## src/rtl/keypad_responder.sv

```systemverilog
// keypad_responder: memory-mapped 4x4 keypad scanner, debouncer and key-code FIFO; define KEYPAD_IRQ_EN to add the irq output
module keypad_responder #(
  parameter logic [31:0] BASE_ADDR = 32'h0000_F000,
  parameter int SCAN_DIV = 50000,
  parameter int DEBOUNCE = 4,
  parameter int FIFO_DEPTH = 8
) (
  input  logic        clk,
  input  logic        rst,
  input  logic [31:0] addr_in,
  input  logic [31:0] data_in,
  input  logic        wr_en,
  output logic [31:0] data_out,
  output logic [3:0]  cols,
  input  logic [3:0]  rows
`ifdef KEYPAD_IRQ_EN
  ,
  output logic        irq
`endif
);
  localparam int DW = $clog2(SCAN_DIV);
  localparam int CW = $clog2(DEBOUNCE + 1);
  localparam int AW = $clog2(FIFO_DEPTH);
  localparam logic [DW-1:0] DIV_LAST = DW'(SCAN_DIV - 1);
  localparam logic [CW-1:0] DB = CW'(DEBOUNCE);
  localparam logic [4:0] FULL_CNT = 5'(FIFO_DEPTH);
  logic hit, wr_q, we, ctrl_we, scan_en, irq_en;
  logic tc, sweep_end, upd, push, pop, do_push, do_pop, clr_ovf, overflow, full, empty;
  logic [DW-1:0] div;
  logic [1:0] c;
  logic [11:0] snap;
  logic [15:0] sweep, prev_snap, stable_keys, pending, push_mask;
  logic [CW-1:0] cnt, cnt_nx;
  logic [3:0] code, head;
  logic [3:0] mem [FIFO_DEPTH];
  logic [AW-1:0] wptr, rptr;
  logic [4:0] count;
  logic [31:0] rd;
  logic unused_ok;
  assign unused_ok = ^{data_in[31:1], addr_in[1:0]};
  always_comb begin
    hit = addr_in[31:4] == BASE_ADDR[31:4];
    we = wr_en & ~wr_q & hit;
    ctrl_we = we & (addr_in[3:2] == 2'd2);
    pop = we & (addr_in[3:2] == 2'd0);
    clr_ovf = we & (addr_in[3:2] == 2'd1) & data_in[0];
    tc = div == DIV_LAST;
    sweep_end = tc & (c == 2'd3);
    sweep = {~rows, snap};
    cnt_nx = sweep != prev_snap ? CW'(1) : cnt == DB ? DB : cnt + 1'b1;
    upd = scan_en & sweep_end & (cnt_nx == DB);
    push_mask = pending & (~pending + 16'd1);
    push = scan_en & (|pending);
    code = '0;
    for (int i = 15; i >= 0; i--) if (pending[i]) code = 4'(i);
    empty = count == 5'd0;
    full = count == FULL_CNT;
    do_pop = pop & ~empty;
    do_push = push & (~full | do_pop);
    head = empty ? 4'd0 : mem[rptr];
    rd = ~hit ? 32'd0 :
         addr_in[3:2] == 2'd0 ? {27'b0, ~empty, head} :
         addr_in[3:2] == 2'd1 ? {24'b0, count, overflow, full, empty} :
         addr_in[3:2] == 2'd2 ? {30'b0, irq_en, scan_en} : 32'd0;
    cols = scan_en ? ~(4'b0001 << c) : 4'b1111;
  end
  always_ff @(posedge clk) begin
    if (rst) begin
      wr_q <= 1'b0;
      data_out <= '0;
      scan_en <= 1'b1;
    end else begin
      wr_q <= wr_en;
      data_out <= rd;
      if (ctrl_we) scan_en <= data_in[0];
    end
  end
`ifdef KEYPAD_IRQ_EN
  always_ff @(posedge clk) begin
    if (rst) begin
      irq_en <= 1'b0;
      irq <= 1'b0;
    end else begin
      if (ctrl_we) irq_en <= data_in[1];
      irq <= irq_en & ~empty;
    end
  end
`else
  assign irq_en = 1'b0;
`endif
  // column snapshots shift in from the top so column 0 lands in bits [3:0]
  always_ff @(posedge clk) begin
    if (rst || !scan_en) begin
      div <= '0;
      c <= '0;
      snap <= '0;
      cnt <= '0;
      pending <= '0;
    end else begin
      div <= tc ? '0 : div + 1'b1;
      if (tc) begin
        c <= c + 1'b1;
        snap <= {~rows, snap[11:4]};
      end
      if (sweep_end) cnt <= cnt_nx;
      pending <= (pending & ~push_mask) | (upd ? sweep & ~stable_keys : 16'd0);
    end
  end
  always_ff @(posedge clk) begin
    if (rst) begin
      prev_snap <= '0;
      stable_keys <= '0;
    end else if (scan_en && sweep_end) begin
      prev_snap <= sweep;
      if (upd) stable_keys <= sweep;
    end
  end
  always_ff @(posedge clk) begin
    if (do_push) mem[wptr] <= code;
  end
  always_ff @(posedge clk) begin
    if (rst) begin
      wptr <= '0;
      rptr <= '0;
      count <= '0;
      overflow <= 1'b0;
    end else begin
      if (do_push) wptr <= wptr + 1'b1;
      if (do_pop) rptr <= rptr + 1'b1;
      count <= count + {4'b0, do_push} - {4'b0, do_pop};
      overflow <= (overflow & ~clr_ovf) | (push & ~do_push);
    end
  end
endmodule

```

## config.mk

```make
export PLATFORM = asap7
export DESIGN_NAME = keypad_responder
export DESIGN_NICKNAME = d
export VERILOG_FILES = /design/src/rtl/keypad_responder.sv
export SDC_FILE = /design/constraint.sdc
export NUM_CORES = 1
export LEC_CHECK = 0
export ABC_CLOCK_PERIOD_IN_PS = 270
export BUFFER_PORTS_ARGS = -buffer_cell BUFx3_ASAP7_75t_R
export CAP_MARGIN = 20
export CORE_UTILIZATION = 40
export CORNER = BC
export DETAILED_ROUTE_END_ITERATION = 8
export GPL_TIMING_DRIVEN = 0
export PLACE_DENSITY = 0.6
export SETUP_SLACK_MARGIN = 40.0
export SYNTH_ARGS = -nofsm -noshare
export SYNTH_HDL_FRONTEND = slang
export SYNTH_SLANG_ARGS = --single-unit
```

## constraint.sdc

```tcl
# times in ps, capacitances in fF
create_clock -name clk -period 270 [get_ports clk]
set_clock_uncertainty 5 [all_clocks]
set_input_delay 0 -clock clk [delete_from_list [all_inputs] [get_ports clk]]
set_output_delay 0 -clock clk [all_outputs]
set_load 3 [all_outputs]
```

* Yosys cells after proc, flatten, opt, wreduce, memory -nomap -nowiden
Memories as Yosys holds them, arrays and structs flattened. A register that Yosys moved wholly into a read port is not among the register bits.
Cells that the tools add are included.
** Word-level totals
- Register bits :: 127
- Memory bits (writable) :: 32
- Output and inout port bits :: 36
- Memories :: 1
** Memories
- mem :: words 8, width 4, rd ports 1, clocked after Yosys merged registers in 1, wr ports 1, RTL line 35 : logic [3:0] mem [FIFO_DEPTH];
** Cells by class
- $add $sub $neg :: 8
- Equal/unequal tests :: 9
- Shifts and indexed selects :: 1
- Muxes and demuxes :: 28
- Bitwise operators :: 31
- Reductions and logical operators :: 11
** Operators by type and width (number)
- $mux W4 :: 18
- $and A16 B16 Y16 :: 3
- $not A16 Y16 :: 3
- $add A16 B1 Y16 const B :: 2
- $eq A28 B12 Y1 const B :: 1
- $eq A16 B16 Y1 const B :: 1
- $mux W16 :: 1
- $ne A16 B16 Y1 :: 1
- $or A16 B16 Y16 :: 1
- $reduce_or A16 Y1 :: 1
- $and A1 B1 Y1 :: 14
- $mux W3 :: 4
- $add A3 B1 Y3 const B :: 3
- $mux W8 :: 1
- $not A4 Y4 :: 2
- $eq A3 B3 Y1 const B :: 2
- $not A1 Y1 :: 6
- $add A5 B1 Y5 :: 1
- $eq A5 B4 Y1 const B :: 1
- $logic_not A5 Y1 :: 1
- $mux W5 :: 1
- $sub A5 B1 Y5 :: 1
- $eq A2 B2 Y1 const B :: 2
- $reduce_or A2 Y1 :: 2
- 12 further kinds :: 15

* Depth between registers and ports, before layout
Gate-level depths: netlist of run 1.
- Depth in word-level cells :: 16
- Depth in mapped cells :: 13

* Least setup slack after synthesis of run 1
Ideal clock, no wire load.
- Path type :: register -> register
- Start :: reg count[1]
- End :: reg count[4]
- Library setup time :: 15.0 ps
- Arrival :: 281.7 ps
- Required time :: 250.0 ps
- Setup slack :: -31.7 ps
- Stages on the path, launching flop included :: 13
- Clock period less this slack :: 301.7 ps
- Cells stage by stage :: DFFHQNx1 BUFx2 AND5x1 OR3x1 BUFx2 OR3x1 AND4x1 FAx1 AND4x1 INVx1 NAND2x1 XNOR2x2 AND2x2
** On the way
- Longest elaborated chain between the ends :: 7
- Elaborated cells on any way between the ends :: 9
- Classes of those cells :: add/sub (2); eq/ne (1); bitwise (5); reduce/logical (1)
** Ends and longest elaborated chain
- from (decl) :: RTL line 37 : logic [4:0] count;
- from (signal assigned) :: RTL line 130 : count <= count + {4'b0, do_push} - {4'b0, do_pop};
- $logic_not A5 Y1 :: RTL line 56 : empty = count == 5'd0;
- $not A1 Y1 :: RTL line 58 : do_pop = pop & ~empty;
- $and A1 B1 Y1 :: RTL line 58
- $or A1 B1 Y1 :: RTL line 59 : do_push = push & (~full | do_pop);
- $and A1 B1 Y1 :: RTL line 59
- $add A5 B1 Y5 :: RTL line 130
- $sub A5 B1 Y5 * :: RTL line 130
Mark *: on every way between the ends. The rest lies on a longest branch, timed or not.
A chain may end at the register's enable or synchronous reset.

* Worst setup path in the final report of run 1
- Start :: reg wr_q
- End :: reg count[4]
** On the way
- Longest elaborated chain between the ends :: 9
** Ends and longest elaborated chain
- from (decl) :: RTL line 27 : logic hit, wr_q, we, ctrl_we, scan_en, irq_en;
- from (signal assigned) :: RTL line 73 : wr_q <= wr_en;
- $not A1 Y1 * :: RTL line 43 : we = wr_en & ~wr_q & hit;
- $and A1 B1 Y1 * (2 in a row) :: RTL line 43
- $and A1 B1 Y1 * :: RTL line 45 : pop = we & (addr_in[3:2] == 2'd0);
- $and A1 B1 Y1 * :: RTL line 58
- $or A1 B1 Y1 :: RTL line 59
- $and A1 B1 Y1 :: RTL line 59
- $add A5 B1 Y5 :: RTL line 130
- $sub A5 B1 Y5 * :: RTL line 130
Marked as above.

==> results.py, run 1 <==
metrics = {
    "worst_setup_path": {
        "bufs_and_invs_on_worst_path": 1,
        "endpoint_kind": "flop",
        "worst-endpoint-arrival_ps": 323,
        "crit_path_top_delay_cell": "DFFHQNx1",
        "criticalPathCategory": "flop to flop",
        "crit_chain": "NAND2x1 > OR4x1 > OR4x2 > BUFx6f > OAI21x1 > AND4x1 > FAx1 > OR4x1 > NAND2x1 > XNOR2x2 > AND2x2",
        "critical_path.top_delay_family": "simple AND/OR/NAND/NOR gates",
        "biggest_fanout_along_the_worst_timing_path": 4,
        "critical_path_s_largest_stage_delay_ps": 38,
        "timing.critical_path.required_ps": 319,
        "setup.worst_path.start_class": "flop",
    },
    "clock_network": {
        "cts.root.buffer_cell": "BUFx4",
        "max-clock-path-buffers": 2,
        "cts_inserted_buffers": 17,
        "cts_tree": "built",
        "clk_pin_slew_worst_paths_ps": 13,
        "clkSinkCount": 138,
        "htreeDepth": 4,
        "insertion_delay_ps": 68,
    },
    "min_path": {
        "worstHoldPathType": "primary input to flop",
    },
    "die": {
        "fp.dieW_microns": 17.9,
        "ioPinCount": 107,
        "fp-row-count": 58,
        "floorplan.initialDensity_pct": 40.8,
        "coreArea_sq_um": 248,
        "die_height_microns": 17.9,
        "die_area_sq_um": 320,
    },
    "run_status": {
        "outcome": "finished, violations left",
        "violations": "negative setup slack",
    },
    "global_routing": {
        "maximum_number_of_pins_on_one_net_before_global_route_repair": 17,
        "grt_first_pass_wirelength_mm": 3.38,
        "global_route.overflow_total": 0,
        "gr-usage-all-layers_pct": 8.17,
        "first_global_vias": 6828,
    },
    "synthesis": {
        "synthesis.instances": 797,
        "synth.avg_cell_area_sq_um": 0.127,
        "yosysTopAreaCell": "DFFHQNx1",
        "arithmetic_cell_share_of_the_synthesized_area_counting_full_adders_half_adders_and_majority_gates_pct": 0.202,
        "synth.top_cell.area_share_pct": 39.8,
        "synth-main-ff-cell": "DFFHQNx1",
        "synth.top_cells.by_area": "DFFHQNx1 40%, NAND2x1 7.9%, OA211x2 5.8%",
        "synth.cell_area_sq_um": 101,
        "synth_compound_area_share_pct": 20.3,
        "synth_comb_area_leader": "simple AND/OR/NAND/NOR gates",
        "synthesis.yosys.warnings": 1,
        "ys_seq_elements": 138,
        "synth_cell_type_count": 36,
        "synth_xor_area_share_pct": 3.50,
        "yosysSeqAreaShare_pct": 39.8,
        "share_of_synthesized_cell_area_in_and_or_nand_and_nor_gates_pct": 27.3,
        "synthArstFlopShare_pct": 0,
    },
    "finish": {
        "final_cell_mix": "123 x DFFHQNx1, 113 x BUFx3, 95 x BUFx2",
        "layout_commonest_cell": "DFFHQNx1",
        "antennaDiodeCount": 0,
        "layout.nets": 1074,
        "layout-drive-gt1-share_pct": 44.7,
        "area_growth_syn_to_layout_pct": 27.0,
        "fin_util_pct": 51.8,
    },
    "sta": {
        "timing.final.crit_period_ps": 274,
        "layout_setup_ws_ps": -4.09,
        "fmaxAchievable_mhz": 3650,
        "fin_crit_sh_pct": 102,
        "setup_viol_count_final": 2,
        "slew_at_the_pin_closest_to_its_max_slew_limit_ps": 59.1,
        "timing_max_transition_violations_final": 0,
        "rsz0062_at_grt": "true",
        "finalHoldViolCount": 0,
        "tightest_slew_margin_relative_to_the_limit_pct": 81.5,
    },
    "drt": {
        "route.detailed.wl_per_inst_microns": 1.92,
        "post-route-drc-count": 0,
        "detail_route.vias_per_cell": 6.64,
        "m3RoutedLength_mm": 1.08,
        "vias": 7511,
        "postRouteWirelength_mm": 2.17,
        "final_antenna_violating_net_count": 0,
        "routed-wl-m4_microns": 122,
        "detail_route.first_pass.iterations": 4,
        "initialDrtViolationCount": 149,
        "routedLengthm2_microns": 912,
    },
    "place": {
        "numPortBuffers": 48,
        "place_hpwl_mm": 1.47,
        "gpl.final_weighted_congestion": 0.552,
    },
    "flow_run": {
        "max_cap_violations": 0,
    },
    "pwr": {
        "design_power_total_mw": 1.83,
        "ir_drop_mv": 7.21,
        "power.leakage_nw": 98.9,
        "power.density_cell_area_nw_per_um2": 14300,
    },
}
[state kept, by name, indices dropped and copies added (netlist names), named ones only]
| signal | count |
|---|---|
| count | 5 |
| prev_snap | 16 |
| scan_en | 1 |
| rptr | 3 |
| div | 16 |
| data_out | 8 |
| cnt | 3 |
| wr_q | 1 |
| pending | 16 |
| stable_keys | 16 |
| wptr | 3 |
| snap | 12 |
| mem | 32 |
| c | 2 |
| overflow | 1 |
[per-layer routing]
metal	track usage [%]	part of all wire [%]	up-vias
M1	-	-	3077
M2	19.0	42	4074
M6	0	0	0
M3	16.6	50	289
M4	1.96	5.6	71
M7	0	0	-
M5	2.14	2.5	0
[cells by family after synthesis]
| family | after synthesis |
|---|---|
| buf+inv | 154 |
| xor+xnor | 22 |
| other cells | 1 |
| flops | 138 |
| fa+ha+maj | 1 |
| compound gates | 183 |
| simple gates | 298 |
[metrics by stage]
step | setup TNS (ps) | hold WS, ps | setup slack (ps) | cells | instance area, sq um
floorplan | -15.7 | -2.04 | -14.7 | 820 | 103
global placement | -47.7 | 10.2 | -32.2 | 984 | 110
detailed placement | -49.6 | 10.3 | -33.4 | 984 | 110
CTS | -19.1 | 0.398 | -10.5 | 1101 | 124
global route | -18.5 | 2.00 | -10.5 | 1131 | 128
finish | -7.17 | 4.33 | -4.09 | 1131 | 128
[worst paths after layout]
path                                start         endpoint  slack [ps]  cells after the start
worst max register to register       wr_q         count[4]          -4                     11
worst min register to register  mem[7][3]        mem[7][3]          30                      1
worst max-delay path                 wr_q         count[4]          -4                     11
worst min-delay path              rows[1]  stable_keys[13]           4                      8
[report_power, final]
group | switching (mW) | internal [mW] | leakage [nW] | total [mW]
clock network | 0.352 | 0.622 | 6.10 | 0.975
logic | 0.0382 | 0.0421 | 70.0 | 0.0803
registers | 0.00204 | 0.773 | 22.7 | 0.775
[synthesized netlist by cell type, drive strengths merged (2+ instances only)]
cell type and number:
DFFHQN 138, NAND2 91, INV 88, BUF 66, AND3 60, OA211 50, AOI21 41, OA21 36
OR3 32, AO21 29, OR2 28, NOR2 21, AND4 18, OR4 18, AND2 17, OAI21 16
XNOR2 14, XOR2 8, AND5 6, NOR3 3, OR5 3, AO221 2, AO31 2, AO32 2
AOI211 2, OAI22 2
[cell type report]
| class | count | area, sq um |
|---|---|---|
| Clock inverter | 8 | 0.744 |
| Timing Repair Buffer | 162 | 14.0 |
| Tie cell | 24 | 1.05 |
| Sequential cell | 138 | 40.5 |
| Inverter | 88 | 3.86 |
| Tap cell | 116 | 3.38 |
| Clock buffer | 24 | 5.66 |
| Buffer | 66 | 5.89 |
| Multi-Input combinational cell | 505 | 53.3 |
| Fill cell | 1289 | 119 |
[tightest hold or removal path, cell delays in order]
cell and delay, ps:
BUFx2 10, BUFx2 11, BUFx3 12, BUFx2 12, INVx1 7, BUFx2 17
NAND2x1 11, AOI21x1 7
[repair_timing]
item	CTS	global route
hold buffers	45	1
hold endpoints to repair	64	1
pin swaps	27	20
setup buffers	38	28
cloned	2	1
gates resized for setup	33	33
setup endpoints to repair	62	75
(Power assumes the default switching activity.)
==> run 2: changes to the inputs <==
--- a/config.mk
+++ b/config.mk
@@ -8,6 +8,7 @@
 export ABC_CLOCK_PERIOD_IN_PS = 270
 export BUFFER_PORTS_ARGS = -buffer_cell BUFx3_ASAP7_75t_R
 export CAP_MARGIN = 20
+export CORE_ASPECT_RATIO = 1.25
 export CORE_UTILIZATION = 40
 export CORNER = BC
 export DETAILED_ROUTE_END_ITERATION = 8
==> run 2 against run 1 <==
Effect of this change: the run still ends with negative setup slack unresolved; core utilization fell by 0.75 points; fmax fell by 0.32%; register-to-register slack is essentially flat; clock power is 8.9% lower; total power decreased by 4.8%; first-iteration DRC count increased by 21%; flip-flop and latch count stayed put; critical path depth rose by 1; final area shrank 1.2%; worst hold slack got worse by 1.5 ps; highest routed layer unchanged.
==> results.py, run 2 (synthesis results as in run 1) <==
metrics = {
    "run_status": {
        "outcome": "finished, violations left",
        "violations": "negative setup slack",
    },
    "pwr": {
        "power.density_cell_area_nw_per_um2": 13700,
        "power.leakage_nw": 95.7,
        "ir_drop_mv": 4.37,
    },
    "die": {
        "coreArea_sq_um": 248,
        "die_height_microns": 19.8,
        "fp-row-count": 65,
        "floorplan.initialDensity_pct": 40.7,
        "die_area_sq_um": 321,
        "ioPinCount": 107,
        "fp.dieW_microns": 16.2,
    },
    "sta": {
        "fmaxAchievable_mhz": 3640,
        "tns_ps": -8.39,
        "layout_setup_ws_ps": -4.96,
        "fin_crit_sh_pct": 102,
        "timing_max_transition_violations_final": 0,
        "slew_at_the_pin_closest_to_its_max_slew_limit_ps": 53.9,
        "finalHoldViolCount": 0,
        "setup_viol_count_final": 2,
        "rsz0062_at_grt": "true",
        "timing.final.crit_period_ps": 275,
        "tightest_slew_margin_relative_to_the_limit_pct": 83.2,
    },
    "global_routing": {
        "first_global_vias": 7052,
        "global_route.overflow_total": 0,
        "grt_first_pass_wirelength_mm": 3.34,
        "gr-usage-all-layers_pct": 8.07,
        "maximum_number_of_pins_on_one_net_before_global_route_repair": 17,
    },
    "worst_setup_path": {
        "endpoint_kind": "flop",
        "critical_path.reg2reg.startpoint": "wr_q",
        "crit_chain": "NAND2x1 > OR4x1 > OR4x1 > BUFx3 > OR3x1 > AND4x1 > FAx1 > AND4x1 > INVx1 > NAND2x1 > XNOR2x2 > AND2x2",
        "critical_path_s_largest_stage_delay_ps": 38,
        "biggest_fanout_along_the_worst_timing_path": 3,
        "bufs_and_invs_on_worst_path": 2,
        "r2r_slack_ps": -5,
        "criticalPathCategory": "flop to flop",
        "worstReg2RegEnd": "count[4]",
        "critical_path.top_delay_family": "simple AND/OR/NAND/NOR gates",
        "timing.critical_path.required_ps": 319,
        "crit_path_top_delay_cell": "DFFHQNx1",
        "setup.worst_path.start_class": "flop",
        "worst-endpoint-arrival_ps": 324,
        "cp.depth": 12,
        "reg2regPathDepth": 12,
    },
    "drt": {
        "final_antenna_violating_net_count": 0,
        "post-route-drc-count": 0,
        "vias": 7386,
        "initialDrtViolationCount": 181,
        "postRouteWirelength_mm": 2.09,
        "detail_route.vias_per_cell": 6.52,
        "route.detailed.wl_per_inst_microns": 1.84,
        "detail_route.first_pass.iterations": 4,
    },
    "flow_run": {
        "max_cap_violations": 0,
    },
    "finish": {
        "area_growth_syn_to_layout_pct": 25.4,
        "regMostFlops": "mem",
        "layout-drive-gt1-share_pct": 43.8,
        "antennaDiodeCount": 0,
        "largest_register_ff_count": 32,
        "layout.nets": 1061,
        "final_cell_mix": "123 x DFFHQNx1, 105 x BUFx3, 94 x BUFx2",
        "layout_commonest_cell": "DFFHQNx1",
    },
    "clock_network": {
        "clkSinkCount": 138,
        "cts_inserted_buffers": 17,
        "cts_tree": "built",
        "cts.root.buffer_cell": "BUFx4",
        "clk_pin_slew_worst_paths_ps": 12,
        "htreeDepth": 4,
        "max-clock-path-buffers": 2,
        "insertion_delay_ps": 63,
    },
    "place": {
        "dpl_worst_slack_ps": -30.7,
        "gpl.final_weighted_congestion": 0.539,
        "numPortBuffers": 48,
        "place_hpwl_mm": 1.50,
    },
    "min_path": {
        "worst_hold_startpoint": "addr_in[5]",
        "worstHoldPathType": "primary input to flop",
        "min_to": "data_out[7]",
        "min_delay_path_depth": 7,
    },
}
## run 2: cell types whose count changed in the layout (fill, tap and decap cells not counted), sizes merged
cell and delta:
AND5 -1, INV -1, CKINVDC +1, BUF -12
## run 2: worst max path at each step
stage,start,end
floorplan,count[1],count[4]
global placement,pending[2],count[4]
detailed placement,pending[2],count[4]
CTS,count[2],count[4]
global route,wr_q,count[4]
finish,wr_q,count[4]
## run 2: worst register-to-register path, delay by kind of cell, from the launching register on
| kind | cells | stage delay, ps |
|---|---|---|
| buffers and inverters | 2 | 26 |
| AND/OR/NAND/NOR | 8 | 153 |
| flip-flops | 1 | 38 |
| XOR/XNOR | 1 | 21 |
| adder cells (fa/ha/maj) | 1 | 24 |
## run 2: cell type report
class,count,area (sq um)
well taps,130,3.79
clock buffers,24,5.02
clock inverters,8,1.02
plain buffers,66,5.88
multi-input cells,504,52.8
fillers,1273,122
repair buffers,150,12.9
tie cells,24,1.05
flip-flops and latches,138,40.5
inverters,88,3.86
## run 2: through the flow
stage	cell area (sq um)	util (%)	hold slack, ps	instances	power [mW]
floorplan	103	-	-2.04	820	0.844
finish	127	51.1	2.81	1132	1.74
detailed placement	111	44.5	10.5	998	0.865
global placement	111	44.5	10.3	998	0.865
global route	127	51.1	1.59	1132	1.78
CTS	124	50.0	0.633	1112	1.75
## run 2: report_power, final
group          internal (mW)  switching [mW]
clock                  0.542           0.346
sequential             0.773         0.00205
combinational         0.0410          0.0372
total                   1.36           0.386
## run 2: repair_timing
action                                 CTS  global route
gates resized for setup                 29            23
endpoints found under the hold margin   70             0
setup endpoints to repair               60            67
hold buffers                            46             0
setup buffers                           34            20
pin swaps                               25            12
gates cloned                             2             0
## run 2: metal layers
metal | vias up | track usage (%) | wire, microns | part of all wire, %
M7 | - | 0 | 0 | 0
M6 | 0 | 0 | 0 | 0
M5 | 0 | 2.54 | 72 | 3.4
M4 | 81 | 1.59 | 76 | 3.6
M3 | 245 | 18.3 | 1140 | 55
M2 | 4014 | 16.4 | 795 | 38
M1 | 3046 | - | - | -
